<file path="src/rtl/vector_pkg.sv">
// Shared types for the vector memory path: lane/width defaults, vector
// containers and the sequencer state encoding.
package vector_pkg;

  localparam int LANES_DEF  = 4;
  localparam int DATA_W_DEF = 32;
  localparam int ADDR_W_DEF = 32;

  typedef logic [DATA_W_DEF-1:0] vector_t [LANES_DEF];
  typedef logic [ADDR_W_DEF-1:0] vaddr_t  [LANES_DEF];

  typedef enum logic [1:0] {
    IDLE  = 2'd0,
    ISSUE = 2'd1,
    DRAIN = 2'd2,
    DONE  = 2'd3
  } seq_state_t;

endpackage

</file>
<file path="src/rtl/vector_mem_sequencer.sv">
// Serialises a latched vector load/store onto a single-port data memory,
// one lane per cycle, gathering load returns into loadVector.
module vector_mem_sequencer
  import vector_pkg::*;
#(
  parameter int LANES  = LANES_DEF,
  parameter int DATA_W = DATA_W_DEF,
  parameter int ADDR_W = ADDR_W_DEF
) (
  input  logic              clk,
  input  logic              rst_n,
  input  logic              start,
  input  logic              isStore,
  input  logic [ADDR_W-1:0] addressVector [LANES],
  input  logic [DATA_W-1:0] storeVector   [LANES],
  output logic [ADDR_W-1:0] memAddr,
  output logic [DATA_W-1:0] memWriteData,
  output logic              memWe,
  output logic              memRe,
  input  logic [DATA_W-1:0] memReadData,
  output logic [DATA_W-1:0] loadVector    [LANES],
  output logic              busy,
  output logic              done
);

  localparam int              CW   = $clog2(LANES) + 1;
  localparam int              IW   = (LANES > 1) ? $clog2(LANES) : 1;
  localparam logic [CW-1:0]   LAST = CW'(LANES - 1);
  localparam logic [CW-1:0]   ONE  = CW'(1);

  seq_state_t        stateR, nextStateS;
  logic [CW-1:0]     laneR, nextLaneS, capLaneS;
  logic [IW-1:0]     nextIdxS, capIdxS;
  logic              isStoreR, selStoreS;
  logic [ADDR_W-1:0] addrR [LANES];
  logic [DATA_W-1:0] dataR [LANES];
  logic [ADDR_W-1:0] memAddrS;
  logic [DATA_W-1:0] memWriteDataS;
  logic              memWeS, memReS, busyS, doneS;

  // State and lane counter register
  always_ff @(posedge clk or negedge rst_n) begin
    if (!rst_n) begin
      stateR <= IDLE;
      laneR  <= '0;
    end else begin
      stateR <= nextStateS;
      laneR  <= nextLaneS;
    end
  end

  // Next-state and lane counter logic
  always_comb begin
    nextStateS = stateR;
    nextLaneS  = laneR;
    case (stateR)
      IDLE: begin
        if (start) begin
          nextStateS = ISSUE;
          nextLaneS  = '0;
        end else begin
          nextStateS = IDLE;
        end
      end
      ISSUE: begin
        nextLaneS = laneR + ONE;
        if (laneR == LAST) begin
          nextStateS = isStoreR ? DONE : DRAIN;
        end else begin
          nextStateS = ISSUE;
        end
      end
      DRAIN:   nextStateS = DONE;
      DONE:    nextStateS = IDLE;
      default: nextStateS = IDLE;
    endcase
  end

  // Operand capture on acceptance; later input changes cannot disturb the op
  always_ff @(posedge clk or negedge rst_n) begin
    if (!rst_n) begin
      isStoreR <= 1'b0;
      for (int i = 0; i < LANES; i++) begin
        addrR[i] <= '0;
        dataR[i] <= '0;
      end
    end else if (stateR == IDLE && start) begin
      isStoreR <= isStore;
      addrR    <= addressVector;
      dataR    <= storeVector;
    end
  end

  // Outputs are registered, so decode from the upcoming state; on the
  // accepting edge the operands come straight from the inputs
  always_comb begin
    nextIdxS      = nextLaneS[IW-1:0];
    selStoreS     = (stateR == IDLE) ? isStore : isStoreR;
    memAddrS      = '0;
    memWriteDataS = '0;
    memWeS        = 1'b0;
    memReS        = 1'b0;
    busyS         = 1'b0;
    doneS         = 1'b0;
    case (nextStateS)
      ISSUE: begin
        busyS    = 1'b1;
        memAddrS = (stateR == IDLE) ? addressVector[nextIdxS] : addrR[nextIdxS];
        if (selStoreS) begin
          memWeS        = 1'b1;
          memWriteDataS = (stateR == IDLE) ? storeVector[nextIdxS] : dataR[nextIdxS];
        end else begin
          memReS = 1'b1;
        end
      end
      DRAIN:   busyS = 1'b1;
      DONE:    doneS = 1'b1;
      default: busyS = 1'b0;
    endcase
  end

  // Output register
  always_ff @(posedge clk or negedge rst_n) begin
    if (!rst_n) begin
      memAddr      <= '0;
      memWriteData <= '0;
      memWe        <= 1'b0;
      memRe        <= 1'b0;
      busy         <= 1'b0;
      done         <= 1'b0;
    end else begin
      memAddr      <= memAddrS;
      memWriteData <= memWriteDataS;
      memWe        <= memWeS;
      memRe        <= memReS;
      busy         <= busyS;
      done         <= doneS;
    end
  end

  // Read data lags its issue by one cycle, so the current lane count minus one names the returning lane
  always_comb begin
    capLaneS = laneR - ONE;
    capIdxS  = capLaneS[IW-1:0];
  end

  // Load gather register
  always_ff @(posedge clk or negedge rst_n) begin
    if (!rst_n) begin
      for (int i = 0; i < LANES; i++) begin
        loadVector[i] <= '0;
      end
    end else if ((stateR == ISSUE && laneR != '0 && !isStoreR) || stateR == DRAIN) begin
      loadVector[capIdxS] <= memReadData;
    end
  end

endmodule
</file>
<file path="config.mk">
export PLATFORM = asap7
export DESIGN_NAME = vector_mem_sequencer
export DESIGN_NICKNAME = d
export VERILOG_FILES = /design/src/rtl/vector_pkg.sv /design/src/rtl/vector_mem_sequencer.sv
export SDC_FILE = /design/constraint.sdc
export NUM_CORES = 1
export LEC_CHECK = 0
export ABC_CLOCK_PERIOD_IN_PS = 664
export BUFFER_PORTS_ARGS = -buffer_cell BUFx2_ASAP7_75t_R
export CELL_PAD_IN_SITES_DETAIL_PLACEMENT = 0
export CELL_PAD_IN_SITES_GLOBAL_PLACEMENT = 2
export CORE_UTILIZATION = 35
export CORNER = TC
export CTS_CLUSTER_DIAMETER = 10
export DETAILED_ROUTE_END_ITERATION = 7
export GPL_TIMING_DRIVEN = 0
export PLACE_DENSITY = 0.85
export SLEW_MARGIN = 20
export SYNTH_ARGS = -nofsm -noshare
export SYNTH_HDL_FRONTEND = slang
export SYNTH_SLANG_ARGS = --single-unit
</file>
<file path="constraint.sdc">
# times in ps, capacitances in fF
create_clock -name clk -period 664 [get_ports clk]
set_input_delay 33.2 -clock clk [delete_from_list [all_inputs] [get_ports clk]]
set_output_delay 33.2 -clock clk [all_outputs]
set_load 1 [all_outputs]
</file>
After elaboration in Yosys (flattened, before gate mapping)
Index checks and enable logic that the tools add are counted.
{"block": "word_totals", "inputBits": 292, "register_bits": 458, "elab_cells": 81}
{"block": "op_classes", "n_reduce_logical": 11, "addsub": 2, "magnitude_cmp": 3, "bitwise": 2, "n_eq_ne": 8, "muxes": 33}
{"op": "32-bit two-way mux", "count": 14}
{"op": "32-bit binary-select mux with 2-bit select", "count": 4}
{"op": "128-bit bitwise mux", "count": 1}
{"op": "32-bit demux with 2-bit select", "count": 1}
{"op": "1-bit two-way mux", "count": 9}
{"op": "2-bit equality test (second input constant)", "count": 4}
{"op": "2-bit case mux with 4 select lines", "count": 1}
{"op": "3-bit >= comparator (second input constant)", "count": 2}
{"op": "2-bit inverter with 3-bit output", "count": 2}
{"op": "3-bit case mux with 2 select lines", "count": 1}
{"op": "2-bit by 1-bit equality test with 1-bit output (second input constant)", "count": 2}
{"op": "1-bit logical AND", "count": 4}
{"op": "3-bit by 1-bit adder with 3-bit output (second input constant)", "count": 1}
{"op": "3-bit by 2-bit equality test with 1-bit output (second input constant)", "count": 1}
{"op": "3-bit by 1-bit less-than comparator with 1-bit output (second input constant)", "count": 1}
{"op": "3-bit two-way mux", "count": 1}
{"op": "3-bit nonzero test", "count": 1}
{"op": "2-bit zero test", "count": 1}
{"op": "2-bit two-way mux", "count": 1}
{"op": "2-bit inequality test (second input constant)", "count": 1}
{"op": "2-bit AND reduction", "count": 1}
{"op": "2-bit nonzero test", "count": 1}
{"op": "2-bit OR reduction", "count": 1}
{"op": "2-bit by 1-bit subtractor with 2-bit output (second input constant)", "count": 1}
{"op": "other kinds (2)", "count": 2}

Longest topological paths before layout
Gate-level depths: netlist of the first run.
{"block": "depth", "depth_word": 9, "ltp_mapped": 9}

Worst setup path before layout of the first run
Ideal clock, no wire load.
{"block": "synth_path", "kind": "reg-to-reg", "from": "reg stateR[1]", "to": "reg memWriteData[7]", "setup_slack_ps": 360.7, "path_stages_with_launch": 9, "t_arrival_ps": 275.2, "n_path_buf": 3, "setup_time_ps": 28.1, "path_cell_list": "DFFASRHQNx1 BUFx3 OA211x2 OR3x1 BUFx6f BUFx6f AO21x1 OA211x2 AOI221x1"}
{"block": "synth_between", "elab_chain_len": 9, "elab_cells_between_ends": 18}
{"item": "start, declared", "line_no": "vector_mem_sequencer.sv:31", "source": "seq_state_t stateR, nextStateS;"}
{"item": "start signal, assigned", "line_no": "vector_mem_sequencer.sv:47", "source": "stateR <= nextStateS;"}
{"item": "2-bit by 1-bit equality test with 1-bit output / 2-bit zero test (equally long branches)", "line_no": "vector_mem_sequencer.sv:56, vector_mem_sequencer.sv:98, vector_mem_sequencer.sv:111"}
{"item": "3-bit case mux with 2 select lines", "line_no": "vector_mem_sequencer.sv:56", "source": "case (stateR)"}
{"item": "2-bit inverter with 3-bit output (not written as such)", "line_no": "vector_mem_sequencer.sv:111", "source": "memWriteDataS = (stateR == IDLE) ? storeVector[nextIdxS] : dataR[nextIdxS];"}
{"item": "32-bit binary-select mux with 2-bit select", "line_no": "vector_mem_sequencer.sv:111"}
{"item": "32-bit two-way mux (not written as such) (2 in series)", "line_no": "vector_mem_sequencer.sv:111"}
{"item": "32-bit two-way mux", "line_no": "vector_mem_sequencer.sv:111"}
{"item": "32-bit two-way mux", "line_no": "vector_mem_sequencer.sv:109", "source": "if (selStoreS) begin"}
{"item": "32-bit two-way mux (*)", "line_no": "vector_mem_sequencer.sv:105", "source": "case (nextStateS)"}
{"item": "named net memWriteDataS[7]", "line_no": "vector_mem_sequencer.sv:38", "source": "logic [DATA_W-1:0] memWriteDataS;"}
{"item": "end signal, assigned", "line_no": "vector_mem_sequencer.sv:133", "source": "memWriteData <= memWriteDataS;"}
{"item": "end, declared", "line_no": "vector_mem_sequencer.sv:17", "source": "output logic [DATA_W-1:0] memWriteData,"}
Mark *: on every way through the listed nets, which the timed path passes. The rest lies on a longest branch. The select of a mux whose other input is x is not followed.
A chain may end at the register's enable or synchronous reset.

Worst setup path after layout of the first run
{"block": "layout_path", "from": "reg stateR[0]", "to": "reg memWriteData[11]"}
The elaborated chain is that of the path after synthesis.

==> run_summary.xml, run 1 <==
<?xml version="1.0" encoding="UTF-8"?>
<metrics>
  <group name="sta">
    <metric name="finalHoldViolations" unit="">0</metric>
    <metric name="final-setup-viol-count" unit="">0</metric>
    <metric name="worst-slew-pin-transition" unit="ps">197</metric>
    <metric name="max_clock_freq" unit="MHz">2500</metric>
    <metric name="rsz0062_at_grt" unit="">no</metric>
    <metric name="layout_worst_path_cycle_share" unit="%">60.2</metric>
    <metric name="timing.clock.skew" unit="ps">13.3</metric>
    <metric name="slew_viol_final" unit="">0</metric>
    <metric name="totalNegativeSetupSlack" unit="ps">0</metric>
    <metric name="max_slew_headroom" unit="%">38.5</metric>
    <metric name="final.min_clock_period" unit="ps">400</metric>
  </group>
  <group name="pwr">
    <metric name="vdd_ir_drop_max" unit="mV">3.74</metric>
    <metric name="power_frac_comb" unit="%">63.6</metric>
    <metric name="static-leakage-power" unit="nW">372</metric>
    <metric name="clock_network_fraction_of_total_power" unit="%">11.4</metric>
    <metric name="internal_power" unit="mW">3.75</metric>
    <metric name="share_seq_of_total_power" unit="%">25.0</metric>
    <metric name="power.share.switching" unit="%">43.2</metric>
    <metric name="total_switching_power" unit="mW">2.86</metric>
    <metric name="power_density" unit="nW/um2">12100</metric>
    <metric name="post-layout-total-power" unit="mW">6.61</metric>
  </group>
  <group name="clock_network">
    <metric name="clkSlewWorstSetupHoldPaths" unit="ps">16</metric>
    <metric name="tritoncts_clock_tree" unit="">done</metric>
    <metric name="ctsHoldBuffers" unit="">833</metric>
    <metric name="cts-htree-levels" unit="">2</metric>
    <metric name="clock_tree.root_cell" unit="">BUFx8_ASAP7_75t_R</metric>
    <metric name="cts.path.max_buffers" unit="">3</metric>
    <metric name="cts.sink_count" unit="">458</metric>
    <metric name="numCtsBuffers" unit="">35</metric>
    <metric name="cts-resized-gates" unit="">0</metric>
    <metric name="cts.repair_timing.setup_buffer_count" unit="">0</metric>
    <metric name="clkLatencyLatePin" unit="ps">103</metric>
  </group>
  <group name="setup_path">
    <metric name="endpoint_of_the_worst_slack_reg_to_reg_timing_path" unit="">memWriteData[11]</metric>
    <metric name="timing.reg2reg.worst_path_depth" unit="">8</metric>
    <metric name="worstPathBufferInverterCount" unit="">5</metric>
    <metric name="data_required_critical_path" unit="ps">739</metric>
    <metric name="worst_path_largest_cell_delay" unit="ps">75</metric>
    <metric name="r2r_start" unit="">stateR[0]</metric>
    <metric name="cpMaxStageDelayCell" unit="">DFFASRHQNx1_ASAP7_75t_R</metric>
    <metric name="crit_start_category" unit="">flop</metric>
    <metric name="reg2reg_setup_slack" unit="ps">264</metric>
    <metric name="cp_data_arrival_time" unit="ps">475</metric>
    <metric name="setup.worst_path.class" unit="">flop to flop</metric>
    <metric name="worstPathCellList" unit="">BUFx2, BUFx2, NAND2x1, BUFx2, BUFx2, AOI221x1, BUFx2, AOI221x1</metric>
    <metric name="crit_path_end_kind" unit="">flop</metric>
    <metric name="worst_path_most_repeated_cell" unit="">BUFx2_ASAP7_75t_R</metric>
    <metric name="highest_fanout_seen_on_the_critical_path" unit="">10</metric>
    <metric name="cp_top_family" unit="">buffers and inverters</metric>
  </group>
  <group name="synth">
    <metric name="sequential_share_of_the_synthesized_area" unit="%">43.8</metric>
    <metric name="yosysWarningCount" unit="">1</metric>
    <metric name="synth.lib_cells_used.distinct" unit="">26</metric>
    <metric name="avgSynthCellArea" unit="um2">0.140</metric>
    <metric name="syn_inst" unit="">2836</metric>
    <metric name="syn_std_cell_area" unit="um2">397</metric>
    <metric name="ys_seq_elements" unit="">458</metric>
  </group>
  <group name="floorplanning">
    <metric name="fp-row-count" unit="">124</metric>
    <metric name="fp.dieArea" unit="um2">1270</metric>
    <metric name="chipWidth" unit="um">35.7</metric>
    <metric name="core-area" unit="um2">1120</metric>
    <metric name="floorplan.initialDensity" unit="%">35.3</metric>
    <metric name="die-height" unit="um">35.7</metric>
    <metric name="design.portCount" unit="">488</metric>
  </group>
  <group name="routing">
    <metric name="m3_length" unit="um">7230</metric>
    <metric name="vias" unit="">37930</metric>
    <metric name="wl_on_m2" unit="um">5170</metric>
    <metric name="drc" unit="">0</metric>
    <metric name="total_wire_length_after_detailed_routing" unit="um">14800</metric>
    <metric name="dr.pass1.iters" unit="">6</metric>
    <metric name="drt_iter0_markers" unit="">866</metric>
    <metric name="wire_per_inst" unit="um">2.92</metric>
    <metric name="postRouteAntennaNets" unit="">0</metric>
    <metric name="drt-vias-per-instance" unit="">7.48</metric>
    <metric name="m4WireLength" unit="um">1900</metric>
  </group>
  <group name="global_route">
    <metric name="via_count_of_the_first_global_routing_pass" unit="">33119</metric>
    <metric name="grt_start_max_net_pins" unit="">78</metric>
    <metric name="grt_util_all_layers" unit="%">13.5</metric>
    <metric name="grt_pass1_wl" unit="um">20700</metric>
    <metric name="global_route.overflow_total" unit="">0</metric>
  </group>
  <group name="worst_hold_path">
    <metric name="min_path_cells" unit="">5</metric>
    <metric name="worstHoldStart" unit="">addressVector[47]</metric>
    <metric name="hp-class" unit="">input port to flop</metric>
    <metric name="hold_end" unit="">memAddr[15]</metric>
  </group>
  <group name="finish">
    <metric name="antennaDiodeCount" unit="">0</metric>
    <metric name="layout_commonest_cell" unit="">BUFx2_ASAP7_75t_R</metric>
    <metric name="most-common-layout-cells" unit="">1652 x BUFx2_ASAP7_75t_R, 613 x AO21x1_ASAP7_75t_R, 458 x DFFASRHQNx1_ASAP7_75t_R, 458 x TIEHIx1_ASAP7_75t_R, 355 x NOR2x1_ASAP7_75t_R</metric>
    <metric name="design.final.nets" unit="">5028</metric>
    <metric name="filler_cell_count" unit="">6243</metric>
    <metric name="final_layout_size_suffix_gt1_share" unit="%">45.6</metric>
    <metric name="area.growth.synth_to_final" unit="%">37.7</metric>
  </group>
  <group name="placed_design">
    <metric name="gpl.final_weighted_congestion" unit="">0.606</metric>
    <metric name="place_hpwl" unit="um">10600</metric>
    <metric name="place.port_buffers" unit="">487</metric>
  </group>
  <group name="outcome">
    <metric name="status" unit="">completed</metric>
  </group>
  <group name="job">
    <metric name="drv.max_cap_violation_count" unit="">0</metric>
  </group>
</metrics>
## power by group through the flow
| stage | logic (mW) | clock network [mW] | registers [mW] |
|---|---|---|---|
| final | 4.21 | 0.754 | 1.65 |
| after global routing | 4.36 | 0.785 | 1.67 |
| after CTS | 4.12 | 0.759 | 1.65 |
| after detailed placement | 3.76 | 0 | 1.66 |
| after global placement | 3.74 | 0 | 1.67 |
| after floorplan | 2.97 | 0 | 1.62 |
## sequential cells by signal, indices dropped and copies added, names as in the netlist
name	count
laneR	3
memAddr	32
busy	1
isStoreR	1
memRe	1
memWe	1
stateR	2
memWriteData	32
dataR	128
addrR	128
done	1
loadVector	128
## worst register-to-register path, stage by stage (launching register included)
cell	delay (ps)
DFFASRHQNx1_ASAP7_75t_R	75
BUFx2_ASAP7_75t_R	48
BUFx2_ASAP7_75t_R	45
NAND2x1_ASAP7_75t_R	29
BUFx2_ASAP7_75t_R	48
BUFx2_ASAP7_75t_R	56
AOI221x1_ASAP7_75t_R	28
BUFx2_ASAP7_75t_R	26
AOI221x1_ASAP7_75t_R	16
## how the worst max path moves through the flow
stage | endpoint | cells past startpoint | from
final | memWriteData[11] | 8 | stateR[0]
after global routing | memWriteData[11] | 8 | stateR[0]
after CTS | memWriteData[2] | 7 | stateR[0]
after detailed placement | memAddr[13] | 7 | stateR[0]
after global placement | dataR[3] | 1 | rst_n
after floorplan | memWriteData[7] | 8 | stateR[1]
## metrics by stage
step	setup WS, ps	instance area, um2	std cells	hold WS [ps]	util [%]
global route	262	546	5072	0.0586	48.5
CTS	278	540	4992	-44.7	48.0
global placement	-293	461	4091	59.7	41.0
detailed placement	292	464	4097	44.5	41.2
floorplan	361	417	3293	12.0	-
finish	264	546	5072	1.55	48.5
## cell usage after synthesis, drive strengths merged
cell | count | area share, %
NAND2 | 39 | 0.86
OA22 | 64 | 2.4
INV | 333 | 3.7
AND3 | 70 | 1.5
AO21 | 613 | 14
OR2 | 64 | 1.4
AOI21 | 1 | 0.029
MAJ | 64 | 2.1
OA33 | 64 | 2.4
OAI22 | 2 | 0.074
AND2 | 6 | 0.13
BUF | 270 | 5.1
AOI221 | 128 | 6.6
OR4 | 65 | 1.7
TIEHI | 1 | 0.011
OA21 | 41 | 1.1
NAND3 | 1 | 0.040
OR3 | 2 | 0.044
OA211 | 130 | 3.8
DFFASRHQN | 458 | 44
NOR2 | 355 | 7.8
OAI21 | 65 | 1.9
## layer usage
| metal | vias up | part of all wire [%] | track usage (%) |
|---|---|---|---|
| M1 | 13288 | - | - |
| M2 | 21102 | 35 | 30.7 |
| M3 | 3082 | 49 | 27.9 |
| M4 | 434 | 13 | 4.21 |
| M5 | 18 | 3.3 | 2.83 |
| M6 | 6 | 0.054 | 0 |
| M7 | - | 0.041 | 0 |
## area by class of cell
type,count,area (um2),share of cell area [%]
multi-input cells,1774,188,34.4
flip-flops and latches,458,174,31.8
repair buffers,1406,105,19.2
plain buffers,270,20.4,3.74
tie cells,458,20.0,3.67
inverters,333,14.6,2.68
clock buffers,42,11.8,2.16
well taps,311,9.07,1.66
clock inverters,20,3.67,0.673
## cells by family (layout without fill, tap and decap cells)
kind of cell | Yosys count | in the layout | synth area share (%)
AND/OR/NAND/NOR | 602 | 602 | 13.5
flip-flops | 458 | 458 | 43.8
other | 1 | 458 | 0.0110
buffers and inverters | 603 | 2071 | 8.83
AO/OA/AOI/OAI | 1108 | 1108 | 31.7
adder cells (fa/ha/maj) | 64 | 64 | 2.12
Power figures use the tool's default switching activity.
==> inputs of run 2 (changes only) <==
Settings changed: ABC_AREA set to 1, ABC_CLOCK_PERIOD_IN_PS 664 to 390, PLACE_DENSITY 0.85 to 0.86.
Clock period 664 ps to 390 ps, I/O delays scaled along.
==> run 2 against run 1 <==
Synthesized cell count increased by 4.8%. Cell count increased by 4.4%. Clock power increased by 72%. Largest power group unchanged. Highest routed layer is now M5. Largest cell class unchanged.
==> run_summary.xml, run 2 <==
<?xml version="1.0" encoding="UTF-8"?>
<metrics>
  <group name="outcome">
    <metric name="status" unit="">completed</metric>
  </group>
  <group name="routing">
    <metric name="m4WireLength" unit="um">1770</metric>
    <metric name="m3_length" unit="um">6850</metric>
    <metric name="wire_per_inst" unit="um">2.72</metric>
    <metric name="vias" unit="">37428</metric>
    <metric name="drt_iter0_markers" unit="">707</metric>
    <metric name="drc" unit="">0</metric>
    <metric name="drt-vias-per-instance" unit="">7.07</metric>
    <metric name="postRouteAntennaNets" unit="">0</metric>
    <metric name="dr.pass1.iters" unit="">4</metric>
    <metric name="wl_on_m2" unit="um">5240</metric>
    <metric name="total_wire_length_after_detailed_routing" unit="um">14400</metric>
  </group>
  <group name="global_route">
    <metric name="via_count_of_the_first_global_routing_pass" unit="">32596</metric>
    <metric name="grt_start_max_net_pins" unit="">82</metric>
    <metric name="grt_pass1_wl" unit="um">20300</metric>
    <metric name="global_route.overflow_total" unit="">0</metric>
    <metric name="grt_util_all_layers" unit="%">13.1</metric>
  </group>
  <group name="pwr">
    <metric name="share_seq_of_total_power" unit="%">23.7</metric>
    <metric name="power_density" unit="nW/um2">18300</metric>
    <metric name="total_switching_power" unit="mW">5.01</metric>
    <metric name="internal_power" unit="mW">5.19</metric>
    <metric name="clock_network_fraction_of_total_power" unit="%">12.7</metric>
    <metric name="vdd_ir_drop_max" unit="mV">6.96</metric>
    <metric name="static-leakage-power" unit="nW">410</metric>
    <metric name="power.share.switching" unit="%">49.1</metric>
    <metric name="power_frac_comb" unit="%">63.6</metric>
    <metric name="post-layout-total-power" unit="mW">10.2</metric>
  </group>
  <group name="synth">
    <metric name="sequential_share_of_the_synthesized_area" unit="%">43.4</metric>
    <metric name="postSynth.topFlopCell" unit="">DFFASRHQNx1_ASAP7_75t_R</metric>
    <metric name="ys_seq_elements" unit="">458</metric>
    <metric name="post-synth-top-count-cell" unit="">OAI21x1_ASAP7_75t_R</metric>
    <metric name="netlist.area_leader.share" unit="%">43.4</metric>
    <metric name="avgSynthCellArea" unit="um2">0.135</metric>
    <metric name="syn_inst" unit="">2973</metric>
    <metric name="synth_commonest_cells" unit="">642 x OAI21x1_ASAP7_75t_R, 465 x INVx1_ASAP7_75t_R, 458 x DFFASRHQNx1_ASAP7_75t_R</metric>
    <metric name="yosysWarningCount" unit="">1</metric>
    <metric name="postSynth.asyncResetShare" unit="%">100</metric>
    <metric name="synth.largest_area_cell" unit="">DFFASRHQNx1_ASAP7_75t_R</metric>
    <metric name="syn_std_cell_area" unit="um2">400</metric>
    <metric name="area_contributors_post_synth" unit="">DFFASRHQNx1_ASAP7_75t_R 43%, OAI21x1_ASAP7_75t_R 19%, AOI21x1_ASAP7_75t_R 9.4%, AO21x1_ASAP7_75t_R 8.5%, AND3x1_ASAP7_75t_R 5.6%</metric>
    <metric name="synth.lib_cells_used.distinct" unit="">25</metric>
  </group>
  <group name="floorplanning">
    <metric name="die-height" unit="um">35.8</metric>
    <metric name="core-area" unit="um2">1130</metric>
    <metric name="fp-row-count" unit="">124</metric>
    <metric name="chipWidth" unit="um">35.8</metric>
    <metric name="design.portCount" unit="">488</metric>
    <metric name="floorplan.initialDensity" unit="%">35.4</metric>
    <metric name="fp.dieArea" unit="um2">1280</metric>
  </group>
  <group name="finish">
    <metric name="final_layout_size_suffix_gt1_share" unit="%">37.1</metric>
    <metric name="most-common-layout-cells" unit="">1700 x BUFx2_ASAP7_75t_R, 642 x OAI21x1_ASAP7_75t_R, 465 x INVx1_ASAP7_75t_R, 458 x DFFASRHQNx1_ASAP7_75t_R, 458 x TIEHIx1_ASAP7_75t_R</metric>
    <metric name="layout_commonest_cell" unit="">BUFx2_ASAP7_75t_R</metric>
    <metric name="antennaDiodeCount" unit="">0</metric>
    <metric name="final_util" unit="%">49.2</metric>
    <metric name="area.growth.synth_to_final" unit="%">39.0</metric>
    <metric name="design.final.nets" unit="">5253</metric>
    <metric name="reg.largest.list" unit="">addrR x128, dataR x128, loadVector x128</metric>
  </group>
  <group name="setup_path">
    <metric name="timing.critical_path.depth" unit="">9</metric>
    <metric name="worstPathCellList" unit="">INVx1, NAND2x1, AOI21x1, BUFx2, BUFx2, OAI21x1, AOI21x1, OAI21x1, AOI21x1</metric>
    <metric name="worst_path_largest_cell_delay" unit="ps">78</metric>
    <metric name="crit_start_category" unit="">flop</metric>
    <metric name="setup.worst_path.class" unit="">flop to flop</metric>
    <metric name="r2r_start" unit="">stateR[0]</metric>
    <metric name="worst_setup_path_endpoint" unit="">memAddr[15]</metric>
    <metric name="worst_path_most_repeated_cell" unit="">AOI21x1_ASAP7_75t_R</metric>
    <metric name="reg2reg_setup_slack" unit="ps">9</metric>
    <metric name="cpMaxStageDelayCell" unit="">DFFASRHQNx1_ASAP7_75t_R</metric>
    <metric name="endpoint_of_the_worst_slack_reg_to_reg_timing_path" unit="">memAddr[15]</metric>
    <metric name="data_required_critical_path" unit="ps">459</metric>
    <metric name="startpoint" unit="">stateR[0]</metric>
    <metric name="timing.reg2reg.worst_path_depth" unit="">9</metric>
    <metric name="cp_top_family" unit="">buffers and inverters</metric>
    <metric name="crit_path_end_kind" unit="">flop</metric>
    <metric name="highest_fanout_seen_on_the_critical_path" unit="">10</metric>
    <metric name="cp_data_arrival_time" unit="ps">450</metric>
    <metric name="worstPathBufferInverterCount" unit="">3</metric>
  </group>
  <group name="sta">
    <metric name="finalHoldViolations" unit="">0</metric>
    <metric name="rsz0062_at_grt" unit="">no</metric>
    <metric name="slew_viol_final" unit="">0</metric>
    <metric name="hold_slack" unit="ps">3.05</metric>
    <metric name="final-setup-viol-count" unit="">0</metric>
    <metric name="max_clock_freq" unit="MHz">2620</metric>
    <metric name="final.min_clock_period" unit="ps">381</metric>
    <metric name="layout_worst_path_cycle_share" unit="%">97.7</metric>
    <metric name="worst-slew-pin-transition" unit="ps">211</metric>
    <metric name="timing.clock.skew" unit="ps">11.3</metric>
    <metric name="totalNegativeSetupSlack" unit="ps">0</metric>
    <metric name="max_slew_headroom" unit="%">34.0</metric>
  </group>
  <group name="placed_design">
    <metric name="place.port_buffers" unit="">486</metric>
    <metric name="gpl.final_weighted_congestion" unit="">0.612</metric>
    <metric name="place_hpwl" unit="um">10600</metric>
  </group>
  <group name="clock_network">
    <metric name="cts.sink_count" unit="">458</metric>
    <metric name="cts-htree-levels" unit="">2</metric>
    <metric name="clkLatencyLatePin" unit="ps">98</metric>
    <metric name="clock_tree.root_cell" unit="">BUFx8_ASAP7_75t_R</metric>
    <metric name="clkSlewWorstSetupHoldPaths" unit="ps">15</metric>
    <metric name="numCtsBuffers" unit="">35</metric>
    <metric name="tritoncts_clock_tree" unit="">done</metric>
    <metric name="cts.path.max_buffers" unit="">3</metric>
  </group>
  <group name="job">
    <metric name="drv.max_cap_violation_count" unit="">0</metric>
  </group>
  <group name="worst_hold_path">
    <metric name="hp-class" unit="">input port to flop</metric>
  </group>
</metrics>
## run 2: worst min-delay path: stages
cell and delay [ps]:
BUFx2_ASAP7_75t_R 15, BUFx2_ASAP7_75t_R 17, BUFx2_ASAP7_75t_R 19, OAI21x1_ASAP7_75t_R 8, AOI21x1_ASAP7_75t_R 10, OAI21x1_ASAP7_75t_R 13
AOI21x1_ASAP7_75t_R 11
## run 2: power groups by stage
stage               clock (mW)  combinational, mW  sequential, mW
floorplan                    0               4.81            2.41
global placement             0               6.05            2.45
detailed placement           0               6.08            2.44
CTS                       1.30               6.35            2.41
global route              1.34               6.72            2.44
finish                    1.30               6.49            2.41
## run 2: per-stage QoR
| step | setup slack, ps | cells | cell area (um2) |
|---|---|---|---|
| after floorplan | 86.9 | 3430 | 420 |
| after global placement | -606 | 4227 | 465 |
| after detailed placement | 11.9 | 4233 | 467 |
| after CTS | 3.36 | 5154 | 546 |
| after global routing | 3.86 | 5296 | 556 |
| final | 8.97 | 5296 | 556 |
## run 2: layer usage
metal,GRT usage (%),up-vias,share of wire (%)
M6,0,0,0
M3,26.2,2797,48
M1,-,13330,-
M4,3.35,389,12
M7,0,-,0
M2,31.3,20912,36
M5,3.39,0,3.8
## run 2: cell families (layout without fill, tap and decap cells)
| logic type | count (synthesis) | count (layout) | share of synthesized area (%) |
|---|---|---|---|
| AO/OA/AOI/OAI | 1353 | 1353 | 36.6 |
| buffers and inverters | 742 | 2297 | 10.6 |
| flip-flops | 458 | 458 | 43.4 |
| AND/OR/NAND/NOR | 418 | 418 | 9.31 |
| other | 1 | 458 | 0.0109 |
| XOR/XNOR | 1 | 1 | 0.0401 |
## run 2: cell type report
cell class | instances | area (um2)
clock buffer | 42 | 11.9
clock inverter | 19 | 3.82
tie | 458 | 20.0
buffer | 276 | 22.2
tap | 311 | 9.07
fill | 6405 | 574
multi-input combinational | 1772 | 184
timing repair buffer | 1494 | 111
sequential | 458 | 174
inverter | 466 | 20.4
## run 2: worst min-delay path by stage
| stage | slack (ps) | start | depth (start not counted) | to |
|---|---|---|---|---|
| global route | 0.03 | addressVector[120] | 7 | memAddr[24] |
| floorplan | -2 | rst_n | 0 | addrR[0] |
| global placement | 50 | memReadData[8] | 2 | loadVector[40] |
| detailed placement | 26 | rst_n | 1 | memWriteData[12] |
| CTS | -42 | storeVector[92] | 3 | dataR[92] |
| finish | 3 | storeVector[68] | 7 | memWriteData[4] |
## run 2: what timing repair did
action | in CTS | in global routing
endpoints found under the hold margin | 618 | 73
setup buffers | 0 | 0
gates resized for setup | 0 | 2
hold buffers | 860 | 142
endpoints found under the setup margin | 0 | 8
==> inputs of run 3 (changes only) <==
Settings changed: CTS_BUF_LIST set to BUFx2_ASAP7_75t_R.
==> run 3 against run 2 <==
The run now ends with hold timing unresolved. Die area stayed put. Clock skew is 5.9 ps higher. Critical path depth stayed put. Critical path type unchanged. Worst hold slack worse by 31 ps.
==> run_summary.xml, run 3 (same netlist as run 2, synthesis figures left out) <==
<?xml version="1.0" encoding="UTF-8"?>
<metrics>
  <group name="setup_path">
    <metric name="worstPathCellList" unit="">INVx1, NAND2x1, AOI21x1, BUFx2, BUFx2, OAI21x1, AOI21x1, OAI21x1, AOI21x1</metric>
    <metric name="reg2reg_setup_slack" unit="ps">8</metric>
    <metric name="cp_data_arrival_time" unit="ps">479</metric>
    <metric name="crit_path_end_kind" unit="">flop</metric>
    <metric name="timing.reg2reg.worst_path_depth" unit="">9</metric>
    <metric name="data_required_critical_path" unit="ps">488</metric>
    <metric name="r2r_start" unit="">stateR[0]</metric>
    <metric name="setup.worst_path.class" unit="">flop to flop</metric>
    <metric name="endpoint_of_the_worst_slack_reg_to_reg_timing_path" unit="">memWriteData[21]</metric>
    <metric name="crit_start_category" unit="">flop</metric>
    <metric name="worst_path_most_repeated_cell" unit="">AOI21x1_ASAP7_75t_R</metric>
    <metric name="cpMaxStageDelayCell" unit="">DFFASRHQNx1_ASAP7_75t_R</metric>
    <metric name="highest_fanout_seen_on_the_critical_path" unit="">10</metric>
    <metric name="worstPathBufferInverterCount" unit="">3</metric>
    <metric name="worst_path_largest_cell_delay" unit="ps">82</metric>
    <metric name="cp_top_family" unit="">buffers and inverters</metric>
  </group>
  <group name="routing">
    <metric name="wire_per_inst" unit="um">2.47</metric>
    <metric name="drt-vias-per-instance" unit="">6.72</metric>
    <metric name="m3_length" unit="um">7530</metric>
    <metric name="wl_on_m2" unit="um">5340</metric>
    <metric name="drt_iter0_markers" unit="">803</metric>
    <metric name="postRouteAntennaNets" unit="">0</metric>
    <metric name="m4WireLength" unit="um">2100</metric>
    <metric name="vias" unit="">42421</metric>
    <metric name="total_wire_length_after_detailed_routing" unit="um">15600</metric>
    <metric name="drc" unit="">0</metric>
    <metric name="dr.pass1.iters" unit="">5</metric>
  </group>
  <group name="clock_network">
    <metric name="numCtsBuffers" unit="">87</metric>
    <metric name="cts.path.max_buffers" unit="">3</metric>
    <metric name="clock_tree.root_cell" unit="">BUFx2_ASAP7_75t_R</metric>
    <metric name="clkSlewWorstSetupHoldPaths" unit="ps">28</metric>
    <metric name="cts.sink_count" unit="">458</metric>
    <metric name="clkLatencyLatePin" unit="ps">130</metric>
    <metric name="tritoncts_clock_tree" unit="">done</metric>
    <metric name="cts-htree-levels" unit="">3</metric>
  </group>
  <group name="global_route">
    <metric name="global_route.overflow_total" unit="">0</metric>
    <metric name="grt_util_all_layers" unit="%">13.3</metric>
    <metric name="grt_start_max_net_pins" unit="">82</metric>
    <metric name="grt_pass1_wl" unit="um">20500</metric>
    <metric name="via_count_of_the_first_global_routing_pass" unit="">33085</metric>
  </group>
  <group name="sta">
    <metric name="rsz0062_at_grt" unit="">no</metric>
    <metric name="max_clock_freq" unit="MHz">2620</metric>
    <metric name="worst-slew-pin-transition" unit="ps">195</metric>
    <metric name="layout_worst_path_cycle_share" unit="%">97.8</metric>
    <metric name="timing.clock.skew" unit="ps">17.2</metric>
    <metric name="finalHoldViolations" unit="">48</metric>
    <metric name="final.min_clock_period" unit="ps">382</metric>
    <metric name="hold_slack" unit="ps">-27.9</metric>
    <metric name="max_slew_headroom" unit="%">39.0</metric>
    <metric name="slew_viol_final" unit="">0</metric>
    <metric name="final-setup-viol-count" unit="">0</metric>
  </group>
  <group name="finish">
    <metric name="area.growth.synth_to_final" unit="%">54.7</metric>
    <metric name="layout_commonest_cell" unit="">BUFx2_ASAP7_75t_R</metric>
    <metric name="final_layout_size_suffix_gt1_share" unit="%">47.7</metric>
    <metric name="design.final.nets" unit="">6237</metric>
    <metric name="most-common-layout-cells" unit="">2754 x BUFx2_ASAP7_75t_R, 642 x OAI21x1_ASAP7_75t_R, 465 x INVx1_ASAP7_75t_R, 458 x DFFASRHQNx1_ASAP7_75t_R, 458 x TIEHIx1_ASAP7_75t_R</metric>
    <metric name="filler_cell_count" unit="">6207</metric>
    <metric name="reg.largest.list" unit="">addrR x128, dataR x128, loadVector x128</metric>
    <metric name="finish.instance_area" unit="um2">619</metric>
    <metric name="layout.area.seq" unit="um2">174</metric>
    <metric name="final_util" unit="%">54.8</metric>
    <metric name="multi_input_comb_area" unit="um2">184</metric>
    <metric name="antennaDiodeCount" unit="">0</metric>
  </group>
  <group name="floorplanning">
    <metric name="chipWidth" unit="um">35.8</metric>
    <metric name="floorplan.initialDensity" unit="%">35.4</metric>
    <metric name="die-height" unit="um">35.8</metric>
    <metric name="fp-row-count" unit="">124</metric>
    <metric name="design.portCount" unit="">488</metric>
    <metric name="fp.dieArea" unit="um2">1280</metric>
    <metric name="core-area" unit="um2">1130</metric>
  </group>
  <group name="pwr">
    <metric name="vdd_ir_drop_max" unit="mV">7.36</metric>
    <metric name="post-layout-total-power" unit="mW">10.4</metric>
    <metric name="total_switching_power" unit="mW">5.12</metric>
    <metric name="power.share.switching" unit="%">49.4</metric>
    <metric name="internal_power" unit="mW">5.24</metric>
    <metric name="power_density" unit="nW/um2">16700</metric>
    <metric name="power_frac_comb" unit="%">68.1</metric>
    <metric name="share_seq_of_total_power" unit="%">23.3</metric>
    <metric name="clock_network_fraction_of_total_power" unit="%">8.6</metric>
    <metric name="static-leakage-power" unit="nW">463</metric>
  </group>
  <group name="outcome">
    <metric name="violations" unit="">hold timing</metric>
    <metric name="status" unit="">finished with violations</metric>
  </group>
  <group name="job">
    <metric name="drv.max_cap_violation_count" unit="">0</metric>
  </group>
  <group name="placed_design">
    <metric name="gpl.final_weighted_congestion" unit="">0.612</metric>
    <metric name="placed_area" unit="um2">467</metric>
    <metric name="place_hpwl" unit="um">10600</metric>
    <metric name="place.port_buffers" unit="">486</metric>
  </group>
  <group name="worst_hold_path">
    <metric name="min_path_cells" unit="">7</metric>
    <metric name="hold_end" unit="">memAddr[16]</metric>
    <metric name="worstHoldStart" unit="">addressVector[48]</metric>
    <metric name="hp-class" unit="">input port to flop</metric>
  </group>
</metrics>
-- run 3: cell types whose count changed in the layout (fill, tap and decap cells not counted), sizes merged --
cell,change
INV,+11
BUF,+1014
CKINVDC,-7
-- run 3: what timing repair did --
action | 4_1_cts | 5_1_grt
setup buffers | 0 | 0
resized for setup | 0 | 2
setup endpoints to repair | 0 | 28
endpoints found under the hold margin | 761 | 365
hold buffers | 879 | 1055
-- run 3: worst register-to-register path, delay by kind of cell (launching register included) --
kind,cells,stage delay (ps)
buffers and inverters,3,135
AO/OA/AOI/OAI,5,104
AND/OR/NAND/NOR,1,29
flip-flops,1,82
-- run 3: layout make-up --
| cell class | count | share of cell area, % |
|---|---|---|
| clock inverter | 23 | 0.229 |
| tie | 458 | 3.24 |
| timing repair buffer | 2426 | 28.9 |
| clock buffer | 124 | 1.46 |
| inverter | 466 | 3.30 |
| buffer | 276 | 3.59 |
| sequential | 458 | 28.1 |
| multi-input combinational | 1772 | 29.7 |
| tap | 311 | 1.47 |
-- run 3: power by group through the flow --
stage	clock network [mW]	logic (mW)	registers (mW)
6_report	0.893	7.06	2.41
3_3_place_gp	0	6.05	2.45
2_1_floorplan	0	4.81	2.41
5_1_grt	0.952	7.30	2.44
4_1_cts	0.890	6.58	2.40
3_5_place_dp	0	6.08	2.44
-- run 3: how the worst max path moves through the flow --
stage              start               end  cells after the start
6_report       stateR[0]  memWriteData[21]                      9
5_1_grt        stateR[0]  memWriteData[18]                      9
4_1_cts        stateR[0]   memWriteData[6]                      9
3_5_place_dp   stateR[0]   memWriteData[6]                      9
3_3_place_gp       rst_n    loadVector[35]                      1
2_1_floorplan  stateR[0]       memAddr[19]                      9
-- run 3: metal layers --
metal	share of wire, %	up-vias	global-route usage [%]
M4	13	546	4.02
M7	0.038	-	0
M2	34	23035	31.4
M1	-	15332	-
M5	4.0	10	3.74
M3	48	3494	26.2
M6	0.0064	4	0
-- run 3: through the flow --
stage / hold slack [ps] / setup WS [ps] / setup TNS, ps / instances
4_1_cts: -81.4 / 1.99 / 0 / 5259
2_1_floorplan: -1.66 / 86.9 / 0 / 3430
3_3_place_gp: 49.8 / -606 / -231040 / 4227
3_5_place_dp: 26.3 / 11.9 / 0 / 4233
5_1_grt: -47.1 / 2.41 / 0 / 6314
6_report: -27.9 / 8.45 / 0 / 6314
